[config.mk]
export PLATFORM = asap7
export DESIGN_NAME = dm_arbiter
export DESIGN_NICKNAME = d
export VERILOG_FILES = /design/src/rtl/dm_arbiter_pkg.sv /design/src/rtl/dm_byte_merge.sv /design/src/rtl/dm_arbiter.sv
export SDC_FILE = /design/constraint.sdc
export NUM_CORES = 1
export LEC_CHECK = 0
export ABC_AREA = 1
export BUFFER_PORTS_ARGS = -buffer_cell BUFx2_ASAP7_75t_R
export CORE_MARGIN = 2
export CORE_UTILIZATION = 53
export CORNER = WC
export CTS_BUF_LIST = BUFx8_ASAP7_75t_R
export DETAILED_ROUTE_END_ITERATION = 10
export GPL_TIMING_DRIVEN = 0
export MAX_ROUTING_LAYER = M5
export PLACE_DENSITY = 0.89
export REMOVE_ABC_BUFFERS = 1
export SYNTH_ARGS = -nofsm -noshare
export SYNTH_HDL_FRONTEND = slang
export SYNTH_HIERARCHICAL = 1
export SYNTH_MINIMUM_KEEP_SIZE = 0
export SYNTH_SLANG_ARGS = --single-unit
[constraint.sdc]
# times in ps, capacitances in fF
create_clock -name clk -period 470 [get_ports clk]
set_input_delay 47 -clock clk [delete_from_list [all_inputs] [get_ports clk]]
set_output_delay 47 -clock clk [all_outputs]
set_load 0.5 [all_outputs]
[src/rtl/dm_arbiter_pkg.sv]
// dm_arbiter_pkg: shared types and constants for the data-memory arbiter.
//   state_t  : sequencer states IDLE / ACCESS / RESP
//   mst_id_t : requester id (0 = CPU data port, 1 = loader/debug port)
//   BE_W     : byte-enable width for the default word size
//   WORD_OFF : number of byte-offset bits dropped to form a word address
package dm_arbiter_pkg;

  localparam int DM_ADDR_W = 32;
  localparam int DM_DATA_W = 32;
  localparam int BE_W      = DM_DATA_W / 8;
  localparam int WORD_OFF  = 2;

  typedef enum logic [1:0] {
    IDLE   = 2'd0,
    ACCESS = 2'd1,
    RESP   = 2'd2
  } state_t;

  typedef logic mst_id_t;

endpackage

[src/rtl/dm_byte_merge.sv]
// dm_byte_merge: purely combinational byte-lane merge.
//   old_word : word currently held in memory
//   new_word : byte-lane aligned write data
//   be       : byte enables, lane i takes new_word when be[i] = 1
//   merged   : resulting word
// Shared by the store path of the arbiter and a later byte-load path.
module dm_byte_merge
  import dm_arbiter_pkg::*;
#(
  parameter int DATA_W = DM_DATA_W
) (
  input  logic [DATA_W-1:0]   old_word,
  input  logic [DATA_W-1:0]   new_word,
  input  logic [DATA_W/8-1:0] be,
  output logic [DATA_W-1:0]   merged
);

  // select each byte lane from the new or the old word
  always_comb begin
    merged = old_word;
    for (int i = 0; i < DATA_W / 8; i++) begin
      if (be[i]) begin
        merged[8*i +: 8] = new_word[8*i +: 8];
      end else begin
        merged[8*i +: 8] = old_word[8*i +: 8];
      end
    end
  end

endmodule

[src/rtl/dm_arbiter.sv]
// dm_arbiter: two-requester round-robin arbiter and IDLE/ACCESS/RESP
// sequencer in front of a word-only, single-ported data memory.
//   clk, reset            : clock, synchronous active-high reset
//   m0_* (CPU data port)  : req/we/addr/wdata/be/pc in; gnt/rvalid/rdata out
//   m1_* (loader/debug)   : same set as m0_*
//   mem_addr/mem_we/mem_wd: memory address, write enable, write data
//   mem_rd                : memory combinational read data
// Byte-enable stores are done as read-merge-write inside the single ACCESS
// cycle, using the memory's combinational read word.
// Optional macro DM_ARBITER_TRACE_EN prints every committed memory write.
module dm_arbiter
  import dm_arbiter_pkg::*;
#(
  parameter int ADDR_W = DM_ADDR_W,
  parameter int DATA_W = DM_DATA_W
) (
  input  logic                clk,
  input  logic                reset,
  input  logic                m0_req,
  input  logic                m0_we,
  input  logic [ADDR_W-1:0]   m0_addr,
  input  logic [DATA_W-1:0]   m0_wdata,
  input  logic [DATA_W/8-1:0] m0_be,
  input  logic [31:0]         m0_pc,
  output logic                m0_gnt,
  output logic                m0_rvalid,
  output logic [DATA_W-1:0]   m0_rdata,
  input  logic                m1_req,
  input  logic                m1_we,
  input  logic [ADDR_W-1:0]   m1_addr,
  input  logic [DATA_W-1:0]   m1_wdata,
  input  logic [DATA_W/8-1:0] m1_be,
  input  logic [31:0]         m1_pc,
  output logic                m1_gnt,
  output logic                m1_rvalid,
  output logic [DATA_W-1:0]   m1_rdata,
  output logic [ADDR_W-1:0]   mem_addr,
  output logic                mem_we,
  output logic [DATA_W-1:0]   mem_wd,
  input  logic [DATA_W-1:0]   mem_rd
);

  localparam int NBE = DATA_W / 8;

  state_t              state;
  state_t              state_nxt;
  mst_id_t             ptr;
  mst_id_t             ptr_nxt;
  logic                gnt_any;
  mst_id_t             gnt_id;

  mst_id_t             lat_mst;
  logic                lat_we;
  logic [ADDR_W-1:0]   lat_addr;
  logic [DATA_W-1:0]   lat_wdata;
  logic [NBE-1:0]      lat_be;
  logic [31:0]         lat_pc;

  logic [DATA_W-1:0]   merged;
  logic                unused_trace;

  // grant decision; the pointer only moves when both requesters contend
  always_comb begin
    gnt_any = 1'b0;
    gnt_id  = 1'b0;
    ptr_nxt = ptr;
    if (!reset && (state == IDLE || state == RESP)) begin
      if (m0_req && m1_req) begin
        gnt_any = 1'b1;
        gnt_id  = ptr;
        ptr_nxt = ~ptr;
      end else if (m0_req) begin
        gnt_any = 1'b1;
        gnt_id  = 1'b0;
      end else if (m1_req) begin
        gnt_any = 1'b1;
        gnt_id  = 1'b1;
      end else begin
        gnt_any = 1'b0;
      end
    end else begin
      gnt_any = 1'b0;
    end
  end

  assign m0_gnt = gnt_any && (gnt_id == 1'b0);
  assign m1_gnt = gnt_any && (gnt_id == 1'b1);

  // sequencer next-state logic
  always_comb begin
    state_nxt = state;
    if (reset) begin
      state_nxt = IDLE;
    end else begin
      case (state)
        IDLE:    state_nxt = gnt_any ? ACCESS : IDLE;
        ACCESS:  state_nxt = RESP;
        RESP:    state_nxt = gnt_any ? ACCESS : IDLE;
        default: state_nxt = IDLE;
      endcase
    end
  end

  // state and round-robin pointer registers
  always_ff @(posedge clk) begin
    if (reset) begin
      state <= IDLE;
      ptr   <= 1'b0;
    end else begin
      state <= state_nxt;
      ptr   <= ptr_nxt;
    end
  end

  // capture the winner's request on the grant edge
  always_ff @(posedge clk) begin
    if (reset) begin
      lat_mst   <= 1'b0;
      lat_we    <= 1'b0;
      lat_addr  <= '0;
      lat_wdata <= '0;
      lat_be    <= '0;
      lat_pc    <= 32'h0000_0000;
    end else if (gnt_any) begin
      lat_mst   <= gnt_id;
      lat_we    <= gnt_id ? m1_we    : m0_we;
      lat_addr  <= gnt_id ? m1_addr  : m0_addr;
      lat_wdata <= gnt_id ? m1_wdata : m0_wdata;
      lat_be    <= gnt_id ? m1_be    : m0_be;
      lat_pc    <= gnt_id ? m1_pc    : m0_pc;
    end
  end

  dm_byte_merge #(
    .DATA_W (DATA_W)
  ) u_merge (
    .old_word (mem_rd),
    .new_word (lat_wdata),
    .be       (lat_be),
    .merged   (merged)
  );

  // memory drive only during a non-reset ACCESS cycle
  always_comb begin
    mem_addr = '0;
    mem_we   = 1'b0;
    mem_wd   = '0;
    if (state == ACCESS && !reset) begin
      mem_addr = {lat_addr[ADDR_W-1:WORD_OFF], {WORD_OFF{1'b0}}};
      mem_we   = lat_we && (lat_be != '0);
      mem_wd   = merged;
    end else begin
      mem_we   = 1'b0;
    end
  end

  // response word: stores return the merged word, loads the raw read word
  always_ff @(posedge clk) begin
    if (reset) begin
      m0_rdata <= '0;
      m1_rdata <= '0;
    end else if (state == ACCESS) begin
      if (lat_mst == 1'b0) begin
        m0_rdata <= lat_we ? merged : mem_rd;
      end else begin
        m1_rdata <= lat_we ? merged : mem_rd;
      end
    end
  end

  assign m0_rvalid = (state == RESP) && !reset && (lat_mst == 1'b0);
  assign m1_rvalid = (state == RESP) && !reset && (lat_mst == 1'b1);

  // the pc and the byte-offset bits are only consumed by the trace
  assign unused_trace = ^{lat_pc, lat_addr[WORD_OFF-1:0]};

`ifdef DM_ARBITER_TRACE_EN
  // log each committed memory write with the issuing pc
  always_ff @(posedge clk) begin
    if (mem_we) begin
      $display("@%h: *%h <= %h", lat_pc, lat_addr, mem_wd);
    end
  end
`else
`endif

endmodule

==> impl_metrics.env, run 1 <==
export IMPL_core_um2=249
export IMPL_drive_above_1_share_pct=42.2
export IMPL_finalInstanceArea_um2=182
export IMPL_min_path_type="in2reg"
export IMPL_postSynthCellCount=1100
export IMPL_setup_viol=0
export IMPL_dp_hpwl_um=2940
export IMPL_grt_pass1_wl_um=5910
export IMPL_tns_ps=0
export IMPL_layout_min_cycle_time_ps=468
export IMPL_cp_arrival_ps=421
export IMPL_finalMaxSlewViolations=0
export IMPL_drt_pass1_iterations=4
export IMPL_ys_ff_latch=135
export IMPL_io_buffers=300
export IMPL_h_tree_depth=4
export IMPL_worst_setup_path_start_kind="register"
export IMPL_clockBufferDepth=2
export IMPL_synthesis_area_um2=136
export IMPL_clockRootBuffer="BUFx8"
export IMPL_internal_power_uw=502
export IMPL_rsz0062_at_grt="yes"
export IMPL_cts_made_buffers=17
export IMPL_fmax_mhz=2140
export IMPL_power_uw=758
export IMPL_viasPerCell=6.63
export IMPL_crit_required_ps=423
export IMPL_timing_final_crit_share_pct=99.5
export IMPL_power_share_switching_pct=33.4
export IMPL_gp_congestion=0.598
export IMPL_synth_area_leaders="DFFHQNx1, AOI21x1, NAND2x1"
export IMPL_drv_cap=0
export IMPL_n_antenna_cell=0
export IMPL_grt_pass1_vias=10800
export IMPL_ant_nets=0
export IMPL_clk_pin_slew_worst_paths_ps=24
export IMPL_pwr_share_clk_pct=28.3
export IMPL_hold_viol_final=0
export IMPL_synth_area_leader_cell="DFFHQNx1"
export IMPL_place_area_um2=166
export IMPL_initialDrtViolationCount=167
export IMPL_tightest_slew_ps=137
export IMPL_num_rows=58
export IMPL_cts_tree="done"
export IMPL_skew_ps=6.14
export IMPL_yosys_warnings=33
export IMPL_area_delta_synth_final_pct=34.2
export IMPL_dieArea_um2=400
export IMPL_start_util_pct=54.3
export IMPL_grt_use_total_pct=15.0
export IMPL_nets=1786
export IMPL_dieHeight_um=20.0
export IMPL_power_density_mw_per_mm2=4170
export IMPL_seq_power_share_pct=39.9
export IMPL_crit_type="reg2out"
export IMPL_grt_max_degree=33
export IMPL_final_common_cell="BUFx2"
export IMPL_comb_power_share_pct=31.7
export IMPL_maxSlewHeadroom_pct=57.3
export IMPL_drt_total_wl_um=3880
export IMPL_status="completed"
export IMPL_drcViolationCount=0
export IMPL_vias=11100
export IMPL_fin_util_pct=72.9
export IMPL_p_switching_uw=253
export IMPL_clk_latency_ps=89
export IMPL_die_w_um=20.0
export IMPL_p_leak_uw=2.34
export IMPL_crit_fanout=6
export IMPL_cts_sinks=135
export IMPL_final_cell_mix="BUFx2, AOI21x1, INVx1, NAND2x1, DFFHQNx1"
export IMPL_wl_per_cell_um=2.32
export IMPL_io_pins=371
export IMPL_synth_distinct_cells=24
export IMPL_peakVddDrop_v=0.00194
export IMPL_syn_avg_cell_area_um2=0.123
export IMPL_cp_end_kind="output pin"
export IMPL_synth_top_cell_area_share_pct=29.0
export IMPL_yosysSeqAreaShare_pct=29.0
export IMPL_grt_overflow=0
==> registers in the layout (all words and copies together) (netlist names) <==
register,cells
lat_be,4
ptr,1
lat_mst,1
lat_we,1
lat_wdata,32
m1_rdata,32
m0_rdata,32
state,2
lat_addr,30
==> layer usage <==
| metal | GRT usage, % | routed length (µm) | up-vias |
|---|---|---|---|
| M5 | 5.26 | 278 | 0 |
| M4 | 4.71 | 430 | 207 |
| M6 | - | 0 | 0 |
| M7 | - | 0 | - |
| M3 | 24.7 | 1970 | 765 |
| M1 | - | - | 4316 |
| M2 | 21.4 | 1200 | 5811 |
==> cell type report <==
cell class	count	area [µm²]
clock buffers	17	2.97
clock inverters	12	1.01
fillers	1059	67.5
flip-flops and latches	135	39.4
tie cells	2	0.0875
well taps	116	3.38
repair buffers	512	45.9
repair inverters	1	0.0875
inverters	177	9.86
multi-input cells	702	79.2
==> critical path, stage by stage (launching register included) <==
cell and delay, ps:
DFFHQNx1 82, BUFx3 36, OR3x2 72, BUFx6f 39
BUFx12f 28, BUFx12f 28, NOR2x1 17, BUFx3 27
==> power groups by stage <==
| stage | Clock [µW] | Combinational, µW | Sequential [µW] |
|---|---|---|---|
| floorplan | 0 | 143 | 313 |
| global placement | 0 | 204 | 315 |
| global route | 225 | 251 | 303 |
| finish | 215 | 240 | 303 |
| detailed placement | 0 | 218 | 311 |
| CTS | 216 | 238 | 302 |
==> path summary, 6_finish.rpt <==
check / start / to / slack (ps) / cells past startpoint
worst max-delay path: state[0] / mem_addr[23] / 2 / 7
worst min-delay path: m1_req / ptr / 10 / 4
worst max register to register: state[0] / m1_rdata[24] / 11 / 8
worst min register to register: lat_wdata[15] / lat_wdata[15] / 100 / 3
==> repair_timing <==
action                                  CTS  global route
pin swaps                                 2             4
resized for setup                        34            15
hold endpoints to repair                 79             0
endpoints found under the setup margin   57            59
setup buffers                             8             9
cloned                                    1             0
hold buffers                            135             0
==> metrics by stage <==
step	std cells	setup WS (ps)	hold WS (ps)
floorplan	1016	-829	38.3
global placement	1432	-1187	87.6
detailed placement	1495	-91.6	88.1
CTS	1667	-9.08	8.16
global route	1674	-9.56	12.0
finish	1674	2.35	10.3
==> cells by family after synthesis <==
logic type / count (synthesis) / synth area share (%)
other: 1 / 0.0323
DFF: 135 / 29.0
AOI/OAI and AO/OA: 301 / 25.9
and+or+nand+nor: 401 / 32.5
buffers and inverters: 262 / 12.6
==> cells in the mapped netlist, drive strengths merged <==
cell,instances
AND4,1
NOR2,67
OR2,32
NOR3,1
OAI21,100
NAND2,227
OR3,2
NAND3,67
AO21,1
BUF,85
AOI21,200
INV,173
AND3,4
DFFHQN,135
TIELO,1
CKINVDC,4
(Power assumes the default switching activity.)
==> run 2, diff against run 1 <==
--- a/config.mk
+++ b/config.mk
@@ -6,7 +6,7 @@
 export NUM_CORES = 1
 export LEC_CHECK = 0
 export ABC_AREA = 1
-export BUFFER_PORTS_ARGS = -buffer_cell BUFx2_ASAP7_75t_R
+export BUFFER_PORTS_ARGS = -buffer_cell BUFx3_ASAP7_75t_R
 export CORE_MARGIN = 2
 export CORE_UTILIZATION = 53
 export CORNER = WC
==> run 2 against run 1 <==
Compared with the run above:
- sequential share of layout area decreased by 0.61 points
- clock power about the same
- critical endpoint is now m0_gnt
- wire length increased by 0.93%
- combinational power increased by 7%
- largest cell class unchanged
- maximum frequency increased by 1.4%
- critical path type unchanged
- highest routed layer unchanged
- die area unchanged
- final area increased by 2.9%
- clock-buffer cell count unchanged
- clock skew increased by 1.4 ps
==> impl_metrics.env, run 2 (synthesis gave the netlist of run 1 again) <==
export IMPL_status="completed"
export IMPL_min_path_type="in2reg"
export IMPL_ant_nets=0
export IMPL_hold_viol_final=0
export IMPL_stdcell_count=1675
export IMPL_vias=11100
export IMPL_setup_ws_ps=8.81
export IMPL_drive_above_1_share_pct=42.2
export IMPL_crit_fanout=6
export IMPL_start_util_pct=54.3
export IMPL_dp_hpwl_um=2900
export IMPL_route_m3_wl_um=1960
export IMPL_drt_total_wl_um=3920
export IMPL_reg_top3="lat_wdata: 32 flops, m0_rdata: 32 flops, m1_rdata: 32 flops"
export IMPL_dieArea_um2=400
export IMPL_dp_cells=1493
export IMPL_wl_m2_um=1240
export IMPL_wl_m4_um=453
export IMPL_rsz0062_at_grt="yes"
export IMPL_p_leak_uw=2.57
export IMPL_pre_cts_ws_ps=-174
export IMPL_peakVddDrop_v=0.00230
export IMPL_timing_final_crit_share_pct=98.1
export IMPL_die_w_um=20.0
export IMPL_gp_congestion=0.607
export IMPL_cts_tree="done"
export IMPL_initialDrtViolationCount=115
export IMPL_crit_type="reg2out"
export IMPL_fmax_mhz=2170
export IMPL_power_density_mw_per_mm2=4130
export IMPL_drt_pass1_iterations=4
export IMPL_maxSlewHeadroom_pct=64.6
export IMPL_dieHeight_um=20.0
export IMPL_tightest_slew_ps=113
export IMPL_io_buffers=300
export IMPL_grt_use_total_pct=15.0
export IMPL_clk_pin_slew_worst_paths_ps=26
export IMPL_cts_made_buffers=17
export IMPL_cts_sinks=135
export IMPL_h_tree_depth=4
export IMPL_num_rows=58
export IMPL_grt_max_degree=34
export IMPL_core_um2=249
export IMPL_clk_latency_ps=91
export IMPL_finalInstanceArea_um2=187
export IMPL_finalMaxSlewViolations=0
export IMPL_drv_cap=0
export IMPL_wl_per_cell_um=2.34
export IMPL_crit_required_ps=423
export IMPL_grt_pass1_vias=10900
export IMPL_cp_end_kind="output pin"
export IMPL_skew_ps=7.49
export IMPL_layout_min_cycle_time_ps=461
export IMPL_area_delta_synth_final_pct=38.1
export IMPL_grt_overflow=0
export IMPL_drcViolationCount=0
export IMPL_clockRootBuffer="BUFx8"
export IMPL_io_pins=371
export IMPL_nets=1787
export IMPL_grt_pass1_wl_um=5930
export IMPL_final_cell_mix="BUFx3, AOI21x1, INVx1, NAND2x1, BUFx2"
export IMPL_n_antenna_cell=0
export IMPL_final_common_cell="BUFx3"
export IMPL_clockBufferDepth=2
export IMPL_cp_arrival_ps=414
export IMPL_setup_viol=0
export IMPL_worst_setup_path_start_kind="register"
export IMPL_place_area_um2=170
export IMPL_viasPerCell=6.62
run 2: cell count changes in the layout (fill, tap and decap cells not counted), moves of 2 or more:
cell | before | now
BUFx2 | 422 | 147
BUFx10 | 3 | 0
BUFx6f | 34 | 37
BUFx24 | 2 | 5
BUFx3 | 26 | 300
INVx4 | 4 | 2
run 2: area by class of cell:
class	count	area, µm²
Multi-Input combinational cell	702	79.2
Fill cell	1092	62.3
Timing Repair Buffer	514	51.1
Sequential cell	135	39.4
Inverter	177	10.0
Tap cell	116	3.38
Clock buffer	17	2.97
Clock inverter	12	1.01
Tie cell	2	0.0875
run 2: power by group:
group | switching [µW] | total (µW) | internal, µW
registers | 8.83 | 302 | 293
clock network | 109 | 215 | 105
logic | 136 | 256 | 117
total | 254 | 772 | 515
run 2: layer usage:
layer / global-route usage, % / share of wire (%)
M2: 22.1 / 32
M4: 4.67 / 12
M3: 24.5 / 50
M7: - / 0
M5: 4.88 / 6.9
M6: - / 0
run 2: path summary, 6_finish.rpt:
check                                  from      endpoint  slack, ps  depth (start not counted)
worst max register to register     state[0]  lat_wdata[9]         26                         10
worst min-delay path                  reset   m0_rdata[1]          9                          3
worst min register to register  m0_rdata[4]   m0_rdata[4]        101                          2
worst max-delay path                    ptr        m0_gnt          9                          7
run 2: critical path, stage by stage (launching register included):
cell	delay, ps
DFFHQNx1	87
AOI21x1	46
BUFx6f	46
BUFx6f	33
BUFx6f	32
BUFx6f	34
NOR2x2	17
BUFx3	27
run 2: timing repair:
item / 4_1_cts / 5_1_grt
resized for setup: 30 / 6
pin swaps: 3 / 2
setup buffers: 6 / 9
setup endpoints to repair: 125 / 41
hold buffers: 136 / 0
cloned: 2 / 2
hold endpoints to repair: 73 / 0
run 2: per-stage QoR:
stage          utilization (%)  setup TNS, ps  power (µW)  hold slack, ps
5_1_grt                   75.0          -9.61         793            5.53
3_3_place_gp              63.2        -138711         528            85.0
2_1_floorplan                -         -80409         457            38.3
4_1_cts                   74.5          -16.8         769            4.43
3_5_place_dp              68.3         -10008         540            80.9
6_report                  75.0              0         772            8.67
==> run 3, diff against run 2 <==
--- a/config.mk
+++ b/config.mk
@@ -14,7 +14,7 @@
 export DETAILED_ROUTE_END_ITERATION = 10
 export GPL_TIMING_DRIVEN = 0
 export MAX_ROUTING_LAYER = M5
-export PLACE_DENSITY = 0.89
+export PLACE_DENSITY = 0.84
 export REMOVE_ABC_BUFFERS = 1
 export SYNTH_ARGS = -nofsm -noshare
 export SYNTH_HDL_FRONTEND = slang
==> run 3 against run 2 <==
Compared with the run above:
- cell count up 0.42%
- sequential power about the same
- power up 1.2%
- hold slack worse by 4.7 ps
- critical path depth unchanged
- core utilization up 0.25 points
- highest routed layer unchanged
- largest cell class unchanged
- critical path type unchanged
- largest power group unchanged
==> impl_metrics.env, run 3 (synthesis gave the netlist of run 1 again) <==
export IMPL_status="completed"
export IMPL_h_tree_depth=4
export IMPL_peakVddDrop_v=0.00205
export IMPL_startpoint="ptr"
export IMPL_finalMaxSlewViolations=0
export IMPL_crit_fanout=7
export IMPL_holdCritStartpoint="m1_req"
export IMPL_dieHeight_um=20.0
export IMPL_start_util_pct=54.3
export IMPL_route_m3_wl_um=1790
export IMPL_cts_sinks=135
export IMPL_place_area_um2=170
export IMPL_initialDrtViolationCount=117
export IMPL_nets=1791
export IMPL_crit_required_ps=423
export IMPL_final_cell_mix="BUFx3, AOI21x1, INVx1, NAND2x1, BUFx2"
export IMPL_cp_end_kind="output pin"
export IMPL_core_um2=249
export IMPL_clk_latency_ps=90
export IMPL_cts_tree="done"
export IMPL_vias=11000
export IMPL_wl_m4_um=444
export IMPL_crit_type="reg2out"
export IMPL_internal_power_uw=526
export IMPL_power_density_mw_per_mm2=4160
export IMPL_wl_per_cell_um=2.23
export IMPL_clockRootBuffer="BUFx8"
export IMPL_p_switching_uw=253
export IMPL_setup_ws_ps=14.0
export IMPL_worst_setup_path_start_kind="register"
export IMPL_crit_buf_inv=5
export IMPL_pwr_share_clk_pct=28.9
export IMPL_stdcell_count=1682
export IMPL_comb_power_share_pct=32.4
export IMPL_crit_family="buffers and inverters"
export IMPL_num_rows=58
export IMPL_reg_top3="lat_wdata: 32 flops, m0_rdata: 32 flops, m1_rdata: 32 flops"
export IMPL_min_path_type="in2reg"
export IMPL_timing_final_crit_share_pct=97.0
export IMPL_clk_pin_slew_worst_paths_ps=25
export IMPL_io_pins=371
export IMPL_setup_viol=0
export IMPL_cp_slowest_cell="DFFHQNx1"
export IMPL_cp_arrival_ps=409
export IMPL_crit_top_cell="BUFx6f"
export IMPL_path_cells="AOI21x1, BUFx6f, BUFx6f, BUFx6f, BUFx6f, NOR2x1, BUFx3"
export IMPL_grt_pass1_vias=10600
export IMPL_area_delta_synth_final_pct=38.6
export IMPL_p_leak_uw=2.59
export IMPL_n_antenna_cell=0
export IMPL_wl_m2_um=1280
export IMPL_tightest_slew_ps=135
export IMPL_final_common_cell="BUFx3"
export IMPL_regToRegStartpoint="state[0]"
export IMPL_viasPerCell=6.54
export IMPL_cts_made_buffers=17
export IMPL_drcViolationCount=0
export IMPL_pre_cts_ws_ps=-104
export IMPL_grt_overflow=0
export IMPL_dieArea_um2=400
export IMPL_drv_cap=0
export IMPL_grt_use_total_pct=14.5
export IMPL_dp_cells=1491
export IMPL_drive_above_1_share_pct=42.4
export IMPL_dp_hpwl_um=2860
export IMPL_clockBufferDepth=2
export IMPL_grt_pass1_wl_um=5740
export IMPL_power_share_switching_pct=32.4
export IMPL_maxSlewHeadroom_pct=57.8
export IMPL_layout_min_cycle_time_ps=456
export IMPL_cp_slowest_stage_delay_ps=87
export IMPL_die_w_um=20.0
export IMPL_skew_ps=6.71
export IMPL_hold_viol_final=0
export IMPL_seq_power_share_pct=38.7
export IMPL_fmax_mhz=2190
export IMPL_drt_pass1_iterations=4
export IMPL_finalInstanceArea_um2=188
export IMPL_drt_total_wl_um=3750
export IMPL_rsz0062_at_grt="yes"
export IMPL_io_buffers=300
export IMPL_gp_congestion=0.607
export IMPL_grt_max_degree=31
export IMPL_ant_nets=0
-- run 3: path summary, 6_finish.rpt --
path	cells past startpoint	endpoint	slack (ps)
worst max-delay path	7	m0_gnt	14
worst min-delay path	4	ptr	4
worst max register to register	9	lat_addr[26]	15
worst min register to register	2	m0_rdata[26]	100
-- run 3: routing by layer --
layer | share of wire (%) | track usage, %
M4 | 12 | 4.92
M6 | 0 | -
M5 | 6.1 | 4.46
M2 | 34 | 22.8
M7 | 0 | -
M3 | 48 | 22.4
-- run 3: area by class of cell --
type / count / area, µm²
clock buffers: 19 / 3.32
clock inverters: 13 / 0.991
fillers: 1125 / 61.7
inverters: 177 / 9.97
multi-input cells: 702 / 79.1
flip-flops and latches: 135 / 39.4
well taps: 116 / 3.38
tie cells: 2 / 0.0875
repair buffers: 518 / 51.5
-- run 3: repair_timing --
| item | in CTS | in global routing |
|---|---|---|
| hold buffers | 135 | 0 |
| pin swaps | 6 | 4 |
| cloned | 3 | 0 |
| resized for setup | 12 | 21 |
| setup buffers | 11 | 11 |
| endpoints found under the hold margin | 73 | 0 |
| setup endpoints to repair | 86 | 56 |
-- run 3: tightest hold or removal path: stages --
cell,delay (ps)
BUFx3,21
NAND2x1,15
OAI21x1,19
AOI21x1,13
-- run 3: power by group through the flow --
stage | Sequential [µW] | Clock, µW | Combinational, µW
after floorplan | 313 | 0 | 143
after global placement | 315 | 0 | 214
after detailed placement | 311 | 0 | 227
after CTS | 302 | 227 | 250
after global routing | 303 | 236 | 265
final | 303 | 226 | 254
-- run 3: through the flow --
step                      util (%)  hold WS, ps  total power [µW]  setup TNS, ps
after global placement        63.2         85.1               528        -138634
after global routing          75.3         3.46               803          -1.57
after detailed placement      68.1         81.7               538          -5866
after CTS                     74.7         1.05               780          -5.37
final                         75.3         3.96               782              0
after floorplan                  -         38.3               457         -80409
